### src/rtl/mem_line_pkg.sv
// Shared definitions for the line-burst memory master: FSM encoding and
// the default line length.
package mem_line_pkg;

    localparam int DEF_BURST_LEN = 2;

    typedef enum logic [2:0] {
        ST_IDLE  = 3'd0,
        ST_WRITE = 3'd1,
        ST_READ  = 3'd2,
        ST_RLAST = 3'd3,
        ST_DONE  = 3'd4
    } state_t;

endpackage

### src/rtl/mem_line_master.sv
// Line-burst master: turns one line request into BURST_LEN word accesses on a
// single-port synchronous RAM and returns the assembled line on read.
//
// state | meaning
// ------+----------------------------------------------------------------
// IDLE  | ready for a request; RAM port parked at addr 0, no write
// WRITE | one RAM write per cycle, beat k of the latched line
// READ  | one RAM read address per cycle; data of beat k-1 captured
// RLAST | last read word arrives from the RAM and is captured
// DONE  | response valid; line held until the requester takes it
module mem_line_master
    import mem_line_pkg::*;
#(
    parameter int AWIDTH    = 3,
    parameter int DWIDTH    = 32,
    parameter int BURST_LEN = DEF_BURST_LEN
) (
    input  logic                          clock,
    input  logic                          reset_n,
    input  logic                          req_valid,
    output logic                          req_ready,
    input  logic                          req_write,
    input  logic [AWIDTH-1:0]             req_addr,
    input  logic [BURST_LEN*DWIDTH-1:0]   req_wdata,
    output logic                          rsp_valid,
    input  logic                          rsp_ready,
    output logic [BURST_LEN*DWIDTH-1:0]   rsp_rdata,
    output logic [AWIDTH-1:0]             mem_addr,
    output logic [DWIDTH-1:0]             mem_din,
    output logic                          mem_we,
    input  logic [DWIDTH-1:0]             mem_dout
);

    localparam int KW = $clog2(BURST_LEN);
    localparam logic [AWIDTH-1:0] LINE_MASK = AWIDTH'(BURST_LEN - 1);
    localparam logic [KW-1:0]     K_LAST    = KW'(BURST_LEN - 1);

    state_t                        state_q, state_d;
    logic [KW-1:0]                 k_q, k_d;
    logic [AWIDTH-1:0]             base_q, base_d;
    logic [BURST_LEN*DWIDTH-1:0]   wdata_q, wdata_d;
    logic [BURST_LEN*DWIDTH-1:0]   rdata_q, rdata_d;

    // Next-state, beat counter and line capture. The direction of the burst
    // is carried by the state itself, so req_write needs no separate flop.
    always_comb begin
        state_d = state_q;
        k_d     = k_q;
        base_d  = base_q;
        wdata_d = wdata_q;
        rdata_d = rdata_q;
        case (state_q)
            ST_IDLE: begin
                if (req_valid) begin
                    base_d  = req_addr & ~LINE_MASK;
                    wdata_d = req_wdata;
                    k_d     = '0;
                    state_d = req_write ? ST_WRITE : ST_READ;
                end
            end
            ST_WRITE: begin
                k_d = k_q + KW'(1);
                if (k_q == K_LAST) begin
                    state_d = ST_DONE;
                end
            end
            ST_READ: begin
                k_d = k_q + KW'(1);
                // RAM data lags its address by one cycle
                if (k_q != '0) begin
                    rdata_d[(int'(k_q) - 1) * DWIDTH +: DWIDTH] = mem_dout;
                end
                if (k_q == K_LAST) begin
                    state_d = ST_RLAST;
                end
            end
            ST_RLAST: begin
                rdata_d[(BURST_LEN - 1) * DWIDTH +: DWIDTH] = mem_dout;
                state_d = ST_DONE;
            end
            ST_DONE: begin
                if (rsp_ready) begin
                    state_d = ST_IDLE;
                end
            end
            default: begin
                state_d = ST_IDLE;
            end
        endcase
    end

    // State and datapath registers; reset parks the block in IDLE at once.
    always_ff @(posedge clock or negedge reset_n) begin
        if (!reset_n) begin
            state_q <= ST_IDLE;
            k_q     <= '0;
            base_q  <= '0;
            wdata_q <= '0;
            rdata_q <= '0;
        end else begin
            state_q <= state_d;
            k_q     <= k_d;
            base_q  <= base_d;
            wdata_q <= wdata_d;
            rdata_q <= rdata_d;
        end
    end

    // Output decode from registers only. The beat index replaces the low
    // address bits rather than being added, so a line never carries out.
    always_comb begin
        logic [AWIDTH-1:0] beat_addr;
        logic [AWIDTH-1:0] last_addr;
        beat_addr            = base_q;
        beat_addr[KW-1:0]    = k_q;
        last_addr            = base_q;
        last_addr[KW-1:0]    = K_LAST;
        req_ready            = 1'b0;
        rsp_valid            = 1'b0;
        mem_we               = 1'b0;
        mem_addr             = '0;
        mem_din              = '0;
        case (state_q)
            ST_IDLE: begin
                req_ready = 1'b1;
            end
            ST_WRITE: begin
                mem_we   = 1'b1;
                mem_addr = beat_addr;
                mem_din  = wdata_q[int'(k_q) * DWIDTH +: DWIDTH];
            end
            ST_READ: begin
                mem_addr = beat_addr;
            end
            ST_RLAST: begin
                mem_addr = last_addr;
            end
            ST_DONE: begin
                mem_addr  = last_addr;
                rsp_valid = 1'b1;
            end
            default: begin
                req_ready = 1'b0;
            end
        endcase
    end

    assign rsp_rdata = rdata_q;

endmodule

### config.mk
export PLATFORM = ihp-sg13g2
export DESIGN_NAME = mem_line_master
export DESIGN_NICKNAME = d
export VERILOG_FILES = /design/src/rtl/mem_line_pkg.sv /design/src/rtl/mem_line_master.sv
export SDC_FILE = /design/constraint.sdc
export NUM_CORES = 1
export LEC_CHECK = 0
export ABC_CLOCK_PERIOD_IN_PS = 1500
export BUFFER_PORTS_ARGS = -buffer_cell sg13g2_buf_2
export CORE_UTILIZATION = 55
export DETAILED_ROUTE_END_ITERATION = 12
export PLACE_DENSITY = 0.91
export REMOVE_ABC_BUFFERS = 1
export SYNTH_ARGS = -nofsm -noshare
export SYNTH_HDL_FRONTEND = slang
export SYNTH_SLANG_ARGS = --single-unit
### constraint.sdc
create_clock -name clock -period 1.5 [get_ports clock]
set_input_delay 0.075 -clock clock [delete_from_list [all_inputs] [get_ports clock]]
set_output_delay 0.075 -clock clock [all_outputs]
set_load 0.01 [all_outputs]
Word-level counts from Yosys, hierarchy flattened
Index checks and enable logic that the tools add are counted.
{ "word_totals": {"regBits": 134, "in_bits": 104, "output_inout_bits": 102} }
{ "op_classes": {"add_sub_neg": 3, "eq_ne": 8, "n_shift": 3, "mux": 16, "n_reduce_logical": 10} }
{ "ops": {"columns": ["op", "n"], "rows": [
  ["$bwmux 64", 1],
  ["$mux 64", 1],
  ["$pmux 32 s2", 1],
  ["$shift 32x33->64 const A", 1],
  ["$shiftx 32x33->64", 1],
  ["$shiftx 64x7->32", 1],
  ["$neg 7->33", 1],
  ["$mux 32", 1],
  ["$pmux 3 s5", 1],
  ["$mux 3", 4],
  ["$ne 2x2->1 const B", 4],
  ["$reduce_and 2->1", 4],
  ["$eq 3x2->1 const B", 2],
  ["$pmux 3 s2", 1],
  ["$mux 1", 4],
  ["$reduce_and 4->1", 1],
  ["$reduce_bool 2->1", 2],
  ["$reduce_or 2->1", 2],
  ["$eq 3x1->1 const B", 1],
  ["$eq 3x3->1 const B", 1],
  ["$logic_not 3->1", 1],
  ["$mux 2", 1],
  ["$pmux 1 s2", 1],
  ["$sub 1x1->2 const B", 1],
  ["$add 1x1->1 const B", 1]
]} }

Depth between registers and ports, before layout
Gate-level depths: netlist of run 1.
{ "logic_depth": {"ltp_word": 6, "ltp_mapped": 7} }

Worst setup path before layout of run 1
No wires, ideal clock.
{ "synth_path": {"path_kind": "register -> register", "startpoint": "register state_q[0]", "endpoint": "register wdata_q[32]", "setup_ns": 0.118, "arrival_time_ns": 0.804, "t_required_ns": 1.382, "slack_ns": 0.579, "path_stages_with_launch": 7, "period_less_slack_ns": 0.921, "path_cell_list": "dfrbpq_1 > buf_8 > nor3_2 > nand2_2 > buf_8 > buf_8 > mux2_1"} }
{ "synth_between": {"elab_chain_len": 2} }
{ "synth_rtl": {"columns": ["element", "line_no", "source"], "rows": [
  ["start: declaration", "mem_line_master.sv:38", "state_t state_q, state_d;"],
  ["start signal: assignment", "mem_line_master.sv:101", "state_q <= state_d;"],
  ["$logic_not 3->1", "mem_line_master.sv:52", "case (state_q)"],
  ["$reduce_and 2->1 (no source line)", null, null],
  ["end signal: assignment", "mem_line_master.sv:104", "wdata_q <= wdata_d;"],
  ["end: declaration", "mem_line_master.sv:41", "logic [BURST_LEN*DWIDTH-1:0] wdata_q, wdata_d;"]
]} }
Every way passes these cells.
A chain may end at the register's enable or synchronous reset.

Final worst setup path of run 1
{ "layout_path": {"startpoint": "register state_q[0]", "endpoint": "output mem_din[19]"} }
{ "layout_between": {"elab_chain_len": 2} }
{ "layout_rtl": {"columns": ["element", "line_no", "source"], "rows": [
  ["$eq 3x1->1", "mem_line_master.sv:123", "case (state_q)"],
  ["$mux 32", "mem_line_master.sv:123", null],
  ["end: declaration", "mem_line_master.sv:29", "output logic [DWIDTH-1:0] mem_din,"]
]} }
Every way passes these cells.

==> results.yml, run 1 <==
floorplanning:
  fp.dieH_um: 172.9
  coreArea_mm2: 0.01868
  rows: 36
  die_area_mm2: 0.02990
  initial_core_util_pct: 56.01
  io_pins: 206
  die_x_um: 172.9
  tap_cells: 0
clock_tree:
  clkSinkCount: 134
  cts_tree: "done"
  numCtsBuffers: 49
  path_clk_slew_ps: 40
  clock_latency_ps: 430
  clk_path_buf_depth: 3
  cts_root_buf: "buf_4"
  htree_levels: 5
route:
  firstDrtPassIters: 4
  via_per_inst: 6.143
  drt-metal2-wl_um: 15290
  drtIter0Drc: 359
  vias: 5123
  ant_nets: 0
  routedWlPerCell_um: 35.30
  dr_wl_metal4_um: 1752
  wl_metal3_um: 12380
  drt_wl_total_um: 29440
  drc: 0
place:
  dp_worst_setup_slack_ps: 212.5
  port_buffers: 204
  place_inst: 671
  gp_congestion: 0.5875
  place_hpwl_um: 17610
  placed_area_mm2: 0.01245
job:
  cap_violations: 0
outcome:
  status: "finished with violations"
  violations: "max-fanout violations"
yosys:
  avgSynthCellArea_um2: 24.56
  syn-cell-area_mm2: 0.01046
  yosysWarningCount: 1
  synth_cells: 426
  synth_cell_types: 22
  synth_top_area_share_pct: 62.74
  synth_top_cell_by_area: "dfrbpq_1"
  synth.ff_latch_count: 134
  yosysSeqAreaShare_pct: 62.74
  synth.top_cells.by_area: "dfrbpq_1, mux2_1, a21oi_1, nor2b_1, nor2_1"
global_route:
  grt_pass1_wl_um: 43240
  grt_pass1_vias: 5279
  grt_start_max_net_pins: 17
  grt_usage_pct: 13.01
  gr-total-overflow: 0
  antenna_found_initial: 0
sta:
  fmaxAchievable_mhz: 713.7
  period_minus_slack_ps: 1401
  fin_ws_ps: 98.89
  tns_ps: 0
  slew_viol_final: 0
  slew_headroom_pct: 90.27
  setup_viol: 0
  whs_ps: 52.99
  period_share_pct: 93.41
  hold_viol: 0
  fin_skew_ps: 12.27
  drv_fanout: 1
  worst_slew_pin_slew_ps: 243.9
finish:
  antenna_cells: 0
  layout.cells.non_filler: 834
  drive_above_1_share_pct: 34.17
  area_delta_synth_final_pct: 44.58
  fin_area_mm2: 0.01513
  fill_cells: 559
  final_nets: 934
  regArea_mm2: 0.006570
  multi_input_area_mm2: 0.003527
critical_path:
  arrival_ps: 1330
  crit_fanout: 8
  start_kind: "register"
  critPathRequiredTime_ps: 1420
  critPathCaptureType: "output port"
  critical_path_class: "register to output port"
pwr:
  irDropWorstVdd_v: 0.01155
  leakage_uw: 0.3920
  power.density_mw_per_mm2: 1025
worst_hold_path:
  hp-class: "input pin to asynchronous set/reset pin"
-- metrics by stage --
stage               utilization, %  total power, uW
floorplan                        -            10450
global placement             66.63            12050
detailed placement           66.67            12260
CTS                          80.39            15070
global route                 80.98            16100
finish                       80.98            15500
-- Yosys cell counts --
master,instances
mux2_1,131
nand2b_1,1
and2_1,3
nand2_1,6
buf_1,7
buf_2,7
nor2b_1,32
or2_1,1
nand2_2,3
nor2_2,1
xnor2_1,1
buf_8,6
a21oi_1,35
buf_4,8
o21ai_1,6
nor3_2,1
inv_1,2
a221oi_1,2
nor2_1,37
nor3_1,1
dfrbpq_1,134
inv_2,1
-- per-layer routing --
metal / vias up / GRT usage, % / part of all wire (%)
Metal5: - / 0 / 0.061
Metal4: 2 / 1.438 / 6.0
Metal2: 2485 / 33.58 / 52
Metal1: 2396 / - / -
Metal3: 240 / 18.91 / 42
-- worst max-delay path: stages, from the launching register on --
cell and delay [ps]:
dfrbpq_2 230, inv_2 60, nor2_2 80, nand2b_1 110, buf_8 120, buf_4 100
nor2_1 100, buf_2 110
-- what timing repair did --
| action | CTS | global route |
|---|---|---|
| hold endpoints to repair | 134 | 0 |
| resized for setup | 3 | 22 |
| hold buffers | 102 | 0 |
| endpoints found under the setup margin | 31 | 33 |
| setup buffers | 0 | 6 |
| gates cloned | 0 | 0 |
| pin swaps | 0 | 1 |
-- power breakdown --
group | internal, uW | switching, uW | total [uW]
sequential | 7320 | 757 | 8070
clock | 1600 | 1090 | 2680
combinational | 2620 | 2120 | 4740
-- state kept, by name, indices dropped and copies added (netlist names) --
name / count
rsp_rdata: 64
wdata_q: 64
state_q: 3
base_q: 2
k_q: 1
-- cell usage in the layout (no fill, tap or decap), types with 8 or more instances in the layout --
| cell | Yosys | final |
|---|---|---|
| buf_4 | 8 | 36 |
| inv_1 | 2 | 8 |
| nor2b_1 | 32 | 32 |
| mux2_1 | 131 | 131 |
| buf_8 | 6 | 17 |
| a21oi_1 | 35 | 35 |
| dfrbpq_1 | 134 | 131 |
| buf_2 | 7 | 218 |
| buf_1 | 7 | 57 |
| dlygate4sd3_1 | 0 | 102 |
| nor2_1 | 37 | 32 |
-- path summary, 6_finish.rpt --
| check | startpoint | to | slack [ps] | depth (start not counted) |
|---|---|---|---|---|
| max | state_q[0]$_DFFE_PN0P_ | mem_din[19] | 100 | 7 |
| min | reset_n | wdata_q[26]$_DFFE_PN0P_ | 50 | 2 |
| max reg2reg | state_q[0]$_DFFE_PN0P_ | wdata_q[37]$_DFFE_PN0P_ | 180 | 7 |
| min reg2reg | wdata_q[31]$_DFFE_PN0P_ | wdata_q[31]$_DFFE_PN0P_ | 320 | 1 |
| max in group asynchronous | reset_n | rsp_rdata[24]$_DFFE_PN0P_ | 1080 | 3 |
| min in group clock | rsp_ready | state_q[2]$_DFFE_PN0P_ | 180 | 3 |
-- kinds of logic (layout without fill, tap and decap cells) --
kind of cell / after synthesis / count (layout) / share of synthesized area [%]
XOR/XNOR: 1 / 1 / 0.1387
AO/OA/AOI/OAI: 43 / 43 / 3.832
flip-flops: 134 / 134 / 62.74
AND/OR/NAND/NOR: 86 / 86 / 6.849
multiplexers: 131 / 131 / 22.72
buffers and inverters: 31 / 439 / 3.728
-- layout make-up --
class | instances | share of cell area [%]
clock buffer | 49 | 5.661
clock inverter | 6 | 0.2159
inverter | 3 | 0.1199
multi-input combinational | 261 | 23.31
sequential | 134 | 43.43
timing repair buffer | 381 | 27.26
Power figures use the tool's default switching activity.
==> run 2: changes to the inputs <==
--- a/config.mk
+++ b/config.mk
@@ -7,9 +7,11 @@
 export LEC_CHECK = 0
 export ABC_CLOCK_PERIOD_IN_PS = 1500
 export BUFFER_PORTS_ARGS = -buffer_cell sg13g2_buf_2
-export CORE_UTILIZATION = 55
+export CORE_UTILIZATION = 56
+export CTS_BUF_LIST = sg13g2_buf_2 sg13g2_buf_4 sg13g2_buf_8
 export DETAILED_ROUTE_END_ITERATION = 12
-export PLACE_DENSITY = 0.91
+export HOLD_SLACK_MARGIN = 0.1
+export PLACE_DENSITY = 0.92
 export REMOVE_ABC_BUFFERS = 1
 export SYNTH_ARGS = -nofsm -noshare
 export SYNTH_HDL_FRONTEND = slang
==> results.yml, run 2 (synthesis gave the netlist of run 1 again) <==
global_route:
  grt_usage_pct: 13.90
  antenna_found_initial: 0
  gr-total-overflow: 0
  grt_start_max_net_pins: 17
  grt_pass1_wl_um: 44810
  grt_pass1_vias: 5423
route:
  drc: 0
  firstDrtPassIters: 4
  maxUsedRoutingLayer: "Metal5"
  drt-metal2-wl_um: 15530
  routedWlPerCell_um: 36.79
  dr_wl_metal4_um: 2270
  ant_nets: 0
  drtIter0Drc: 375
  wl_metal3_um: 12690
  via_per_inst: 6.435
  vias: 5335
  drt_wl_total_um: 30500
sta:
  slew_viol_final: 0
  slew_headroom_pct: 89.18
  fmaxAchievable_mhz: 708.2
  period_share_pct: 94.13
  hold_viol: 0
  tns_ps: 0
  fin_ws_ps: 88.04
  setup_viol: 0
  whs_ps: 205.0
  period_minus_slack_ps: 1412
  drv_fanout: 1
  worst_slew_pin_slew_ps: 271.3
  fin_skew_ps: 8.783
place:
  place_inst: 669
  dp_worst_setup_slack_ps: 315.6
  port_buffers: 204
  place_hpwl_um: 17590
  gp_congestion: 0.5805
critical_path:
  crit_fanout: 8
  start_kind: "register"
  r2r_start: "state_q[0]$_DFFE_PN0P_"
  crit_chain: "buf_4 > buf_2 > buf_4 > nor2b_1 > a21oi_1 > nor2_2 > buf_2"
  critPathCaptureType: "output port"
  max_stage_delay_ps: 230
  critPathRequiredTime_ps: 1420
  critical_path_class: "register to output port"
  worst_r2r_endpoint: "wdata_q[58]$_DFFE_PN0P_"
  ff2ff_setup_slack_ps: 210
  arrival_ps: 1340
  crit_path_top_delay_cell: "dfrbpq_2"
  reg2reg_depth: 5
clock_tree:
  numCtsBuffers: 49
  clock_latency_ps: 430
  cts_root_buf: "buf_4"
  path_clk_slew_ps: 40
  clkSinkCount: 134
  clk_path_buf_depth: 3
  cts_tree: "done"
  htree_levels: 5
finish:
  mostFrequentLayoutCell: "buf_2"
  antenna_cells: 0
  layout.cells.non_filler: 829
  final_cell_mix: "buf_2, mux2_1, dfrbpq_1"
  drive_above_1_share_pct: 34.86
  final_nets: 929
  area_delta_synth_final_pct: 44.79
  fin_util_pct: 84.00
floorplanning:
  fp.dieH_um: 171.7
  rows: 35
  initial_core_util_pct: 58.02
  io_pins: 206
  die_x_um: 171.7
  tap_cells: 0
  coreArea_mm2: 0.01804
  die_area_mm2: 0.02948
pwr:
  power.density_mw_per_mm2: 1035
  irDropWorstVdd_v: 0.01509
  leakage_uw: 0.3593
job:
  cap_violations: 0
worst_hold_path:
  hold_path_depth: 3
  hp-class: "input pin to register"
  hold_end: "wdata_q[38]$_DFFE_PN0P_"
  holdCritStartpoint: "req_wdata[38]"
outcome:
  status: "finished with violations"
  violations: "max-fanout violations"
[run 2: how the worst max path moves through the flow]
| stage | start | end | slack [ps] | depth (start not counted) |
|---|---|---|---|---|
| detailed placement | state_q[0]$_DFFE_PN0P_ | rsp_rdata[58]$_DFFE_PN0P_ | 320 | 5 |
| CTS | state_q[0]$_DFFE_PN0P_ | mem_din[18] | 20 | 7 |
| global placement | state_q[0]$_DFFE_PN0P_ | rsp_rdata[58]$_DFFE_PN0P_ | 370 | 5 |
| floorplan | k_q$_DFFE_PN0P_ | rsp_rdata[0]$_DFFE_PN0P_ | -220 | 3 |
| global route | k_q$_DFFE_PN0P_ | mem_din[7] | -10 | 7 |
| finish | k_q$_DFFE_PN0P_ | mem_din[27] | 90 | 7 |
[run 2: what timing repair did]
action | 4_1_cts | 5_1_grt
hold endpoints to repair | 144 | 0
resized for setup | 7 | 18
setup endpoints to repair | 27 | 32
setup buffers | 0 | 1
hold buffers | 104 | 0
[run 2: through the flow]
stage	area [um2]	power (uW)
global placement	12480	12070
CTS	15080	15160
finish	15150	15680
global route	15150	16260
detailed placement	12480	12290
floorplan	10090	10450
[run 2: worst max-delay path, delay by kind of cell, from the launching register on]
family | cells | cell delay, ps
AOI/OAI and AO/OA | 1 | 120
buffers and inverters | 4 | 460
DFF | 1 | 230
and+or+nand+nor | 2 | 120
[run 2: report_power, final]
group	internal [uW]	switching, uW
registers	7320	806
clock network	1600	1080
logic	2660	2220
[run 2: metal layers]
layer | global-route usage, % | vias to the layer above
Metal5 | 0 | -
Metal4 | 1.462 | 4
Metal3 | 19.48 | 315
Metal2 | 36.72 | 2629
Metal1 | - | 2387
[run 2: final cells by class]
type,instances,area (um2)
Clock buffer,49,856.4
Fill cell,472,2885
Inverter,3,18.14
Clock inverter,6,32.66
Timing Repair Buffer,376,4155
Multi-Input combinational cell,261,3516
Sequential cell,134,6572
==> run 3: changes to the inputs <==
--- a/config.mk
+++ b/config.mk
@@ -10,6 +10,8 @@
 export CORE_UTILIZATION = 56
 export CTS_BUF_LIST = sg13g2_buf_2 sg13g2_buf_4 sg13g2_buf_8
 export DETAILED_ROUTE_END_ITERATION = 12
+export GPL_ROUTABILITY_DRIVEN = 0
+export GPL_TIMING_DRIVEN = 0
 export HOLD_SLACK_MARGIN = 0.1
 export PLACE_DENSITY = 0.92
 export REMOVE_ABC_BUFFERS = 1
==> results.yml, run 3 (synthesis gave the netlist of run 1 again) <==
job:
  cap_violations: 0
sta:
  slew_headroom_pct: 89.02
  setup_viol: 0
  period_minus_slack_ps: 1411
  fmaxAchievable_mhz: 708.5
  slew_viol_final: 0
  hold_viol: 0
  drv_fanout: 1
  period_share_pct: 94.09
  fin_skew_ps: 20.27
  rsz0062_at_grt: "false"
  worst_slew_pin_slew_ps: 275.3
global_route:
  gr-total-overflow: 0
  grt_usage_pct: 13.78
  antenna_found_initial: 0
  grt_pass1_wl_um: 44340
  grt_start_max_net_pins: 17
  grt_pass1_vias: 5491
clock_tree:
  path_clk_slew_ps: 50
  clk_path_buf_depth: 3
  clkSinkCount: 134
  htree_levels: 5
  cts_root_buf: "buf_4"
  clock_latency_ps: 440
  numCtsBuffers: 49
  cts_tree: "done"
worst_hold_path:
  hold_end: "wdata_q[38]$_DFFE_PN0P_"
  hp-class: "input pin to register"
  holdCritStartpoint: "req_wdata[38]"
  hold_path_depth: 3
pwr:
  irDropWorstVdd_v: 0.01224
  leakage_uw: 0.3552
  power.density_mw_per_mm2: 1035
critical_path:
  crit_chain: "buf_1 > buf_2 > and2_1 > nand2_2 > buf_1 > buf_1 > mux2_1"
  arrival_ps: 1720
  critical_path_class: "register to register"
  max_stage_delay_ps: 280
  start_kind: "register"
  critPathRequiredTime_ps: 1810
  crit_path_top_delay_cell: "buf_1"
  cp-startpoint: "k_q$_DFFE_PN0P_"
  crit_top_cell: "buf_1"
  crit_family: "buffers and inverters"
  crit_fanout: 8
  r2r_start: "k_q$_DFFE_PN0P_"
  cp_num_buf_inv: 4
  reg2reg_depth: 7
  critPathCaptureType: "register"
  worst_r2r_endpoint: "rsp_rdata[17]$_DFFE_PN0P_"
  ff2ff_setup_slack_ps: 90
finish:
  regArea_mm2: 0.006570
  final_cell_mix: "buf_2, mux2_1, dfrbpq_1"
  area_delta_synth_final_pct: 45.07
  mostFrequentLayoutCell: "buf_2"
  fill_cells: 492
  fin_util_pct: 84.17
  multi_input_area_mm2: 0.003524
  layout.cells.non_filler: 832
  final_nets: 932
  drive_above_1_share_pct: 34.01
  antenna_cells: 0
floorplanning:
  fp.dieH_um: 171.7
  tap_cells: 0
  die_area_mm2: 0.02948
  initial_core_util_pct: 58.02
  coreArea_mm2: 0.01804
  die_x_um: 171.7
  io_pins: 206
  rows: 35
route:
  drtIter0Drc: 350
  drc: 0
  firstDrtPassIters: 4
  drt_wl_total_um: 30390
  vias: 5147
  ant_nets: 0
  routedWlPerCell_um: 36.53
  via_per_inst: 6.186
outcome:
  status: "finished with violations"
  violations: "max-fanout violations"
place:
  place_inst: 670
  port_buffers: 204
  place_hpwl_um: 18310
[run 3: cell types whose count changed in the layout (fill, tap and decap cells not counted)]
cell	delta
buf_1	+9
buf_2	-3
buf_4	-7
buf_8	+3
dfrbpq_1	+1
dfrbpq_2	-1
dlygate4sd3_1	+1
nor2_1	-2
nor2_2	+2
[run 3: power by group]
| group | internal [uW] | switching (uW) |
|---|---|---|
| clock network | 1600 | 1140 |
| registers | 7310 | 743 |
| logic | 2690 | 2230 |
[run 3: worst register-to-register path: stages (launching register included)]
cell and delay (ps):
dfrbpq_2 210, buf_1 110, buf_2 130, and2_1 110
nand2_2 40, buf_1 160, buf_1 280, mux2_1 240
[run 3: cell type report]
cell class | instances | area share [%]
Clock inverter | 6 | 0.2152
Inverter | 3 | 0.1195
Clock buffer | 49 | 5.642
Multi-Input combinational cell | 261 | 23.21
Timing Repair Buffer | 379 | 27.53
Sequential cell | 134 | 43.28
[run 3: worst max-delay path by stage]
stage                                            to  slack [ps]  cells after the start
final                     rsp_rdata[17]$_DFFE_PN0P_          90                      7
after global routing                    mem_addr[0]         0.9                      6
after CTS                 rsp_rdata[50]$_DFFE_PN0P_          10                      7
after detailed placement  rsp_rdata[42]$_DFFE_PN0P_          -8                      7
after global placement    rsp_rdata[22]$_DFFE_PN0P_        -730                      3
after floorplan            rsp_rdata[0]$_DFFE_PN0P_        -220                      3
[run 3: layer usage]
layer	global-route usage (%)	routed length, um	vias up	part of all wire [%]
Metal1	-	-	2384	-
Metal2	36.21	16070	2553	53
Metal3	19.67	12710	208	42
Metal4	1.154	1590	2	5.2
Metal5	0	17	-	0.056
[run 3: metrics by stage]
step	cell area [um2]	hold WS [ps]	total power, uW	setup TNS (ps)	worst slack (ps)
6_report	15180	191.3	15710	0	88.60
5_1_grt	15180	175.3	16310	0	0.9022
4_1_cts	15090	192.6	15220	0	14.07
3_5_place_dp	12440	267.7	12290	-27.57	-7.651
3_3_place_gp	11940	237.3	12020	-92830	-727.2
2_1_floorplan	10090	156.4	10450	-14770	-218.8
[run 3: timing repair]
action	in CTS	in global routing
endpoints found under the setup margin	58	84
pin swaps	0	2
gates resized for setup	14	19
endpoints found under the hold margin	137	0
setup buffers	3	2
hold buffers	105	0
